## src/rtl/screen_pkg.sv

```systemverilog
// Shared definitions for the breakout screen sequencer: screen state
// encodings, video source indices and the state-to-source mapping.
package screen_pkg;

  // Screen state encodings (4-bit, legacy-compatible values).
  localparam logic [3:0] SM = 4'b1111;  // start menu
  localparam logic [3:0] LS = 4'b0001;  // level select
  localparam logic [3:0] GO = 4'b0010;  // game over
  localparam logic [3:0] L1 = 4'b0011;
  localparam logic [3:0] L2 = 4'b0100;
  localparam logic [3:0] L3 = 4'b0101;
  localparam logic [3:0] L4 = 4'b0110;
  localparam logic [3:0] L5 = 4'b0111;
  localparam logic [3:0] L6 = 4'b1000;
  localparam logic [3:0] L7 = 4'b1001;
  localparam logic [3:0] L8 = 4'b1010;

  // Video source index; matches the packing order of src_rgb/src_hs/src_vs.
  typedef enum logic [1:0] {
    SRC_MENU = 2'd0,
    SRC_LS   = 2'd1,
    SRC_GO   = 2'd2,
    SRC_GAME = 2'd3
  } src_t;

  // True when the encoding is one of the playable levels.
  function automatic logic is_level(input logic [3:0] s);
    case (s)
      L1, L2, L3, L4, L5, L6, L7, L8: return 1'b1;
      default:                        return 1'b0;
    endcase
  endfunction

  // Which video source belongs to a screen state. Illegal encodings show
  // the menu, since they fall back to SM on the next clock anyway.
  function automatic src_t state_to_src(input logic [3:0] s);
    if (is_level(s)) return SRC_GAME;
    case (s)
      LS:      return SRC_LS;
      GO:      return SRC_GO;
      default: return SRC_MENU;
    endcase
  endfunction

endpackage

```

## src/rtl/frame_switch_mux.sv

```systemverilog
// Frame-aligned video source switch: holds the displayed source, detects
// the falling edge of its VS and only then adopts a new target, so the
// monitor never sees a truncated frame. The selected source is registered
// onto the VGA pins with one clock of latency.
module frame_switch_mux
  import screen_pkg::*;
(
  input  logic        clk,
  input  logic        rst,
  input  src_t        target,
  input  logic [47:0] src_rgb,
  input  logic [3:0]  src_hs,
  input  logic [3:0]  src_vs,
  output logic        vs_fall,
  output logic [3:0]  VGA_R,
  output logic [3:0]  VGA_G,
  output logic [3:0]  VGA_B,
  output logic        VGA_HS,
  output logic        VGA_VS
);

  src_t        display_sel;
  logic        vs_prev;
  logic        vs_cur;
  logic        hs_cur;
  logic [11:0] rgb_cur;

  // Pick the currently displayed source's signals.
  always_comb begin
    vs_cur  = src_vs[display_sel];
    hs_cur  = src_hs[display_sel];
    rgb_cur = src_rgb[12*display_sel +: 12];
  end

  assign vs_fall = vs_prev & ~vs_cur;

  // Track displayed VS and switch source right after its falling edge.
  // NOTE: clocked state uses non-blocking (<=) so every register samples
  // pre-edge values; blocking here would create order-dependent races.
  always_ff @(posedge clk or posedge rst) begin
    if (rst) begin
      display_sel <= SRC_MENU;
      vs_prev     <= 1'b1;
    end else begin
      vs_prev <= vs_cur;
      if (vs_fall) display_sel <= target;
    end
  end

  // Register the selected source onto the pins; idle sync level is high.
  always_ff @(posedge clk or posedge rst) begin
    if (rst) begin
      VGA_R  <= 4'h0;
      VGA_G  <= 4'h0;
      VGA_B  <= 4'h0;
      VGA_HS <= 1'b1;
      VGA_VS <= 1'b1;
    end else begin
      VGA_R  <= rgb_cur[11:8];
      VGA_G  <= rgb_cur[7:4];
      VGA_B  <= rgb_cur[3:0];
      VGA_HS <= hs_cur;
      VGA_VS <= vs_cur;
    end
  end

endmodule

```

## src/rtl/screen_sequencer.sv

```systemverilog
// Central screen/game controller: menu, level select, levels and game
// over, plus the game engine run/level/restart controls. Video source
// selection is delegated to frame_switch_mux.
module screen_sequencer
  import screen_pkg::*;
#(
  parameter int unsigned GRACE_CYCLES   = 1000000,
  parameter int unsigned GO_HOLD_FRAMES = 60,
  parameter int unsigned NUM_LEVELS     = 8
) (
  input  logic        clk,
  input  logic        rst,
  input  logic [3:0]  level_in,
  input  logic        other_in,
  input  logic        win,
  input  logic        lose,
  input  logic [47:0] src_rgb,
  input  logic [3:0]  src_hs,
  input  logic [3:0]  src_vs,
  output logic [3:0]  state,
  output logic        game_run,
  output logic [2:0]  game_level,
  output logic        game_restart,
  output logic [3:0]  VGA_R,
  output logic [3:0]  VGA_G,
  output logic [3:0]  VGA_B,
  output logic        VGA_HS,
  output logic        VGA_VS
);

  localparam int GRACE_W = (GRACE_CYCLES < 1)   ? 1 : $clog2(GRACE_CYCLES + 1);
  localparam int FRAME_W = (GO_HOLD_FRAMES < 1) ? 1 : $clog2(GO_HOLD_FRAMES + 1);

  logic [3:0]         state_next;
  logic [3:0]         baseline;
  logic [3:0]         lvl_idx;
  logic [GRACE_W-1:0] grace_cnt;
  logic [FRAME_W-1:0] frame_cnt;
  logic               confirm_prev;
  logic               confirm_edge;
  logic               level_ok;
  logic               entering_level;
  logic               vs_fall;
  src_t               target;

  assign confirm_edge   = other_in & ~confirm_prev;
  assign lvl_idx        = state - L1;
  assign level_ok       = (level_in != 4'd0) && (level_in <= 4'(NUM_LEVELS))
                          && (level_in != baseline);
  assign entering_level = is_level(state_next) && (state_next != state);
  assign target         = state_to_src(state);

  // Next screen state from keyboard and game engine events.
  // NOTE: state_next gets a default before the case so every path assigns
  // it; otherwise synthesis would infer a latch.
  always_comb begin
    state_next = state;
    case (state)
      SM: if (confirm_edge) state_next = LS;
      LS: if (level_ok) state_next = level_in + 4'd2;
      GO: if (confirm_edge && frame_cnt == FRAME_W'(GO_HOLD_FRAMES)) state_next = SM;
      default: begin
        if (!is_level(state)) begin
          state_next = SM;
        end else if (grace_cnt == '0) begin
          if (lose)      state_next = GO;
          else if (win)  state_next = (lvl_idx < 4'(NUM_LEVELS - 1)) ? state + 4'd1 : SM;
        end
      end
    endcase
  end

  // Screen state, engine controls and level-select baseline.
  always_ff @(posedge clk or posedge rst) begin
    if (rst) begin
      state        <= SM;
      game_run     <= 1'b0;
      game_level   <= 3'd0;
      game_restart <= 1'b0;
      baseline     <= 4'd0;
      confirm_prev <= 1'b1;  // a key held through reset is not an edge
    end else begin
      state        <= state_next;
      game_run     <= is_level(state_next);
      game_restart <= entering_level;
      confirm_prev <= other_in;
      if (entering_level) game_level <= 3'(state_next - L1);
      if (state == SM && state_next == LS) baseline <= level_in;
    end
  end

  // Grace window after level entry: win/lose are ignored until it drains.
  always_ff @(posedge clk or posedge rst) begin
    if (rst)                    grace_cnt <= '0;
    else if (entering_level)    grace_cnt <= GRACE_W'(GRACE_CYCLES);
    else if (grace_cnt != '0)   grace_cnt <= grace_cnt - 1'b1;
  end

  // Game-over hold: count displayed frames, saturating at the hold time.
  always_ff @(posedge clk or posedge rst) begin
    if (rst) begin
      frame_cnt <= '0;
    end else if (state_next == GO && state != GO) begin
      frame_cnt <= '0;
    end else if (state == GO && vs_fall && frame_cnt != FRAME_W'(GO_HOLD_FRAMES)) begin
      frame_cnt <= frame_cnt + 1'b1;
    end
  end

  frame_switch_mux u_mux (
    .clk     (clk),
    .rst     (rst),
    .target  (target),
    .src_rgb (src_rgb),
    .src_hs  (src_hs),
    .src_vs  (src_vs),
    .vs_fall (vs_fall),
    .VGA_R   (VGA_R),
    .VGA_G   (VGA_G),
    .VGA_B   (VGA_B),
    .VGA_HS  (VGA_HS),
    .VGA_VS  (VGA_VS)
  );

endmodule

```

## config.mk

```make
export PLATFORM = ihp-sg13g2
export DESIGN_NAME = screen_sequencer
export DESIGN_NICKNAME = d
export VERILOG_FILES = /design/src/rtl/screen_pkg.sv /design/src/rtl/frame_switch_mux.sv /design/src/rtl/screen_sequencer.sv
export SDC_FILE = /design/constraint.sdc
export NUM_CORES = 1
export LEC_CHECK = 0
export BUFFER_PORTS_ARGS = -buffer_cell sg13g2_buf_2
export CORE_MARGIN = 18
export CORE_UTILIZATION = 40
export DETAILED_ROUTE_END_ITERATION = 12
export HOLD_SLACK_MARGIN = 0.1
export PLACE_DENSITY_LB_ADDON = 0.05
export SLEW_MARGIN = 20
export SYNTH_ARGS = -nofsm -noshare
export SYNTH_HDL_FRONTEND = slang
export SYNTH_HIERARCHICAL = 1
export SYNTH_SLANG_ARGS = --single-unit
```

## constraint.sdc

```tcl
create_clock -name clk -period 4.55 [get_ports clk]
set_input_delay 0.2275 -clock clk [delete_from_list [all_inputs] [get_ports clk]]
set_output_delay 0.2275 -clock clk [all_outputs]
set_load 0.05 [all_outputs]
```

# Word level (Yosys, flattened, before mapping)
# Memory sizes are Yosys's and may differ from the RTL's. A register that Yosys moved wholly into a read port is not among the register bits.
# Index checks and enable logic that the tools add are counted.
[totals]
romBits = 64
register_bits = 55
n_memories = 4
output_inout_bits = 23
inputBits = 65
[op_classes]
reduce_logical = 14
bitwise_logic = 4
n_mux = 22
eq_ne = 10
shift = 1
add_sub_neg = 6
order_cmp = 3
multipliers = 1
[mem_list]
columns = ["name", "words", "width", "read_ports", "rd_ports_with_merged_regs", "wr", "line_no", "source"]
rows = [
  ["(no name shown)", 16, 1, 1, 1, 0, "screen_pkg.sv:28", "case (s)"],
  ["(no name shown)", 16, 1, 1, 0, 0, "screen_pkg.sv:28", ""],
  ["(no name shown)", 16, 1, 1, 0, 0, "screen_pkg.sv:28", ""],
  ["(no name shown)", 16, 1, 1, 0, 0, "screen_pkg.sv:28", ""],
]
[ops]
columns = ["cell", "n"]
rows = [
  ["48-bit by 7-bit indexed part select with 12-bit output", 1],
  ["20-bit two-way mux", 2],
  ["4-bit two-way mux", 8],
  ["20-bit logical NOT", 1],
  ["20-bit nonzero test", 1],
  ["20-bit by 1-bit subtractor with 20-bit output, second input constant", 1],
  ["6-bit two-way mux", 2],
  ["4-bit one-hot mux with 3 select lines", 1],
  ["4-bit by 1-bit equality test with 1-bit output, second input constant", 2],
  ["4-bit by 2-bit equality test with 1-bit output, second input constant", 2],
  ["1-bit logical AND", 8],
  ["4-bit != test", 2],
  ["6-bit by 1-bit adder with 6-bit output, second input constant", 1],
  ["6-bit equality test, second input constant", 1],
  ["6-bit != test, second input constant", 1],
  ["4-bit by 1-bit adder with 4-bit output, second input constant", 1],
  ["4-bit by 2-bit adder with 4-bit output, second input constant", 1],
  ["1-bit binary-select mux with 2-bit select", 2],
  ["4-bit equality test, second input constant", 1],
  ["4-bit less-or-equal comparator, second input constant", 1],
  ["4-bit by 3-bit less-than comparator with 1-bit output, second input constant", 1],
  ["2-bit by 2-bit multiplier with 4-bit output, first input constant", 1],
  ["1-bit two-way mux", 4],
  ["2-bit two-way mux", 2],
  ["10 further kinds", 13],
]

# Depth between registers and ports, before layout
[logic_depth]
ltp_word = 11
ltp_mapped = 13
depth_no_buf = 10

# By module
# Netlist, hierarchy kept.
[by_module_without_submodules]
columns = ["mod", "seq_area_each_um2", "n_inst", "area_per_inst_um2", "cells_each"]
rows = [
  ["screen_sequencer", 1959.6, 1, 4729.9, 296],
  ["frame_switch_mux", 783.8, 1, 1511.4, 49],
]

# Worst setup path after synthesis
# Ideal clock, no wire load.
[synth_timing]
path_type = "reg-to-reg"
start = "register grace_cnt[13]"
end = "register grace_cnt[16]"
path_stages_with_launch = 13
setup_ns = 0.121
n_path_buf = 3
arrival_time_ns = 1.578
slack_ns = 2.851
path_cell_list = "dfrbpq_1 -> nor4_2 -> nand4_1 -> buf_4 -> or4_1 -> nand3_1 -> and4_1 -> buf_8 -> o21ai_1 -> xnor2_1 -> and2_2 -> buf_8 -> nand2b_1"
[synth_via]
elab_chain_cells = 7
[synth_rtl]
columns = ["element", "line_no", "source"]
rows = [
  ["start: declaration", "screen_sequencer.sv:37", "logic [GRACE_W-1:0] grace_cnt;"],
  ["start signal: assignment", "screen_sequencer.sv:95", "else if (entering_level) grace_cnt <= GRACE_W'(GRACE_CYCLES);"],
  ["start signal: assignment", "screen_sequencer.sv:96", "else if (grace_cnt != '0) grace_cnt <= grace_cnt - 1'b1;"],
  ["20-bit logical NOT", "screen_sequencer.sv:65", "end else if (grace_cnt == '0) begin"],
  ["4-bit two-way mux", "screen_sequencer.sv:65", ""],
  ["4-bit two-way mux", "screen_sequencer.sv:63", "if (!is_level(state)) begin"],
  ["4-bit one-hot mux with 3 select lines", "screen_sequencer.sv:58", "case (state)"],
  ["memory read 16 x 1 bit / 4-bit != test (equally long branches)", "--", ""],
  ["1-bit logical AND", "screen_sequencer.sv:50", "assign entering_level = is_level(state_next) && (state_next != state);"],
  ["20-bit two-way mux / 2-bit nonzero test (equally long branches)", "--", ""],
]
# Parallel ways exist; a longest one is shown, timed or not. The select of a mux whose other input is x is not followed.
# A chain may end at the register's enable or synchronous reset.

# Worst setup path in the final report
[layout_timing]
start = "register grace_cnt[13]"
end = "register grace_cnt[3]"
# Same word-level chain as after synthesis.

==> key figures <==
Detailed routing
  – Vias: roughly 2800
  – Via/cell ratio: approximately 6.2
  – Routed Antenna Nets: 0
  – Metal3 wire length: 5.20 mm
  – WL per Instance: between 20 and 30 µm
  – DRC: 0
  – Metal2 Wirelength: ~7.2 mm
  – DR top layer: Metal4
  – DRT Pass-1 Iters: 4
  – Routed WL: 12.6 mm
  – DRT iter0 DRCs: 133
  – Metal4 wire len: 227 µm

Synthesis
  – Synth area leaders: dfrbpq_1 44%, mux4_1 7.9%, xnor2_1 4.7%, buf_8 3.0%, o21ai_1 2.9%
  – Register area share after synthesis: 44.0%
  – Gate Count Post-Synth: 345
  – Synthesis-stage register bit count: 56
  – Synth Cell Area: roughly 0.0062 mm²
  – Number of synthesis warnings: 4
  – Mapped Nets: about 400
  – Synth top area share: 44.0%
  – Avg Synthesized Cell Area: between 15 and 20 µm²
  – Count leader, synth: dfrbpq_1
  – Synth unique cells: 39
  – Ys flop type: dfrbpq_1
  – Most instantiated cells after synthesis: 56 x dfrbpq_1, 24 x nor2_1, 22 x nand2_1
  – Cell type with the highest aggregate area in the netlist: dfrbpq_1

Die
  – Die height: 161 µm
  – Die X: 161 µm
  – Starting density of the core: 41.5%
  – Well Taps: 0
  – CORE AREA: between 0.015 and 0.02 mm²
  – Die area: 0.0259 mm²
  – Row count: 32
  – I/O pins: 88

Global route
  – Largest net degree at the start of global routing: 9
  – Vias in the first global route: 2994
  – Overall routing resource usage: 6.70%
  – First-pass GRT wire length: 20.0 mm
  – Remaining Overflow, GRT: 0
  – Initial antenna violation count: 0

Layout
  – Fill count: around 910
  – Area Overhead vs Synth: 13.0%
  – Diode count: 0
  – Layout Nets: 514
  – Layout cell share with drive strength beyond 1: between 20 and 30%

Clock network
  – CTS tree: done
  – CTS-repair resized insts: 0
  – Clock latency on the worst-skew pair: 240 ps
  – # clock sinks: between 50 and 60
  – H-Tree Depth: 3
  – CTS Buf Count: 9
  – Clock root buffer: buf_4
  – Clock buffer depth: 2
  – Clk pin slew, worst setup/hold paths: 50 ps

Pwr
  – PD cells: 301 mW/mm²
  – Max rail drop VDD: 3.95 mV
  – LEAKAGE: 529 nW

Timing
  – Slew HR: 82.0%
  – RSZ-0062 raised after global routing: false
  – Max-fanout violation count: 0
  – WHS: 222 ps
  – Setup total negative slack: 0 ps
  – Worst Max-Slew Pin Slew: 451 ps
  – FMAX: 436 MHz
  – Layout Skew: 6.72 ps
  – Setup violations, final: 0
  – Final min period: 2290 ps
  – Final hold violation count: 0
  – Max Slew Vio Count: 0
  – Fin crit share: approximately half

Place
  – Routability congestion estimate: between 0.5 and 0.6
  – IO buf count: 87
  – Detailed placement HPWL: 10.3 mm

Worst setup path
  – CP max FO: 8
  – Worst EP arrival: 2410 ps
  – CP Capture Type: flop
  – CP Launch Type: flop
  – Critical Path RT: 4670 ps
  – Crit path kind: flop to flop

Outcome
  – Status: finished, final reports clean

Min path
  – HP Class: primary input to flop

Job
  – Max-cap violation count: 0
[cell families (layout without fill, tap and decap cells)]
family / count (synthesis) / count (layout) / synth area share [%]
xor+xnor: 28 / 28 / 6.51
mux: 22 / 22 / 10.6
compound gates: 51 / 51 / 8.54
buf+inv: 36 / 138 / 6.22
simple gates: 152 / 152 / 24.2
flops: 56 / 56 / 44.0
[path summary, 6_finish.rpt]
kind	to	slack, ps	depth (start not counted)	startpoint
max	grace_cnt[3]	2260	10	grace_cnt[13]
min	baseline[2]	220	2	level_in[2]
max reg2reg	grace_cnt[3]	2260	10	grace_cnt[13]
min reg2reg	baseline[3]	310	2	baseline[3]
max in group asynchronous	grace_cnt[7]	3690	4	rst
min in group asynchronous	state[3]	350	2	rst
[state kept, by name, indices dropped and copies added, names as in the netlist, 2 cells and up]
name	cells
u_mux/VGA_B	4
baseline	4
u_mux/display_sel	2
grace_cnt	20
game_level	3
frame_cnt	6
u_mux/VGA_G	4
u_mux/VGA_R	4
state	4
[power breakdown]
| group | internal, W | switching [W] |
|---|---|---|
| registers | 0.000870 | 0.0000615 |
| logic | 0.000442 | 0.000574 |
| clock network | 0.0000730 | 0.0000997 |
| total | 0.00138 | 0.000735 |
[through the flow]
step                      instance area (µm²)  total power [W]  std cells  utilization, %  worst slack (ps)
after floorplan                          6240          0.00184        345               -              2850
after global placement                   6910          0.00196        437            45.9              2220
after detailed placement                 6910          0.00197        437            45.9              2240
after CTS                                7040          0.00214        446            46.8              2220
after global routing                     7050          0.00225        447            46.9              2000
final                                    7050          0.00212        447            46.9              2260
[routing by layer]
layer,GRT usage [%],vias up
Metal4,0,0
Metal1,-,1482
Metal2,17.8,1251
Metal3,9.96,43
Metal5,0,-
[cells in the final DEF (no fill, tap or decap), types with 8 or more instances in the layout]
cell	count
inv_1	20
xor2_1	8
buf_4	9
mux2_1	8
o21ai_1	20
mux4_1	13
and2_1	14
buf_1	20
a21oi_1	13
xnor2_1	20
nor2_1	24
nand2_1	22
nand2b_1	16
nor2_2	13
nor4_1	9
nand4_1	8
buf_2	87
dfrbpq_1	56
[worst max-delay path, cell delays in order, from the launching register on]
cell and delay (ps):
dfrbpq_1 230, nor4_2 210, nand4_1 390, or4_1 290
nand3_1 60, and4_1 260, o21ai_1 130, xnor2_1 110
and2_2 180, buf_1 240, nor2_2 80
[layout make-up]
| cell class | count | area (µm²) | share of cell area (%) |
|---|---|---|---|
| multi-input cells | 253 | 3110 | 44.1 |
| flip-flops and latches | 56 | 2740 | 38.9 |
| inverters | 21 | 120 | 1.70 |
| clock buffers | 9 | 131 | 1.85 |
| repair buffers | 108 | 951 | 13.5 |
[repair_timing]
item / CTS / global route
setup buffers: 0 / 0
hold buffers: 0 / 1
setup endpoints to repair: 0 / 0
hold endpoints to repair: 0 / 1
Note: power is estimated with default switching activity, not from simulation.
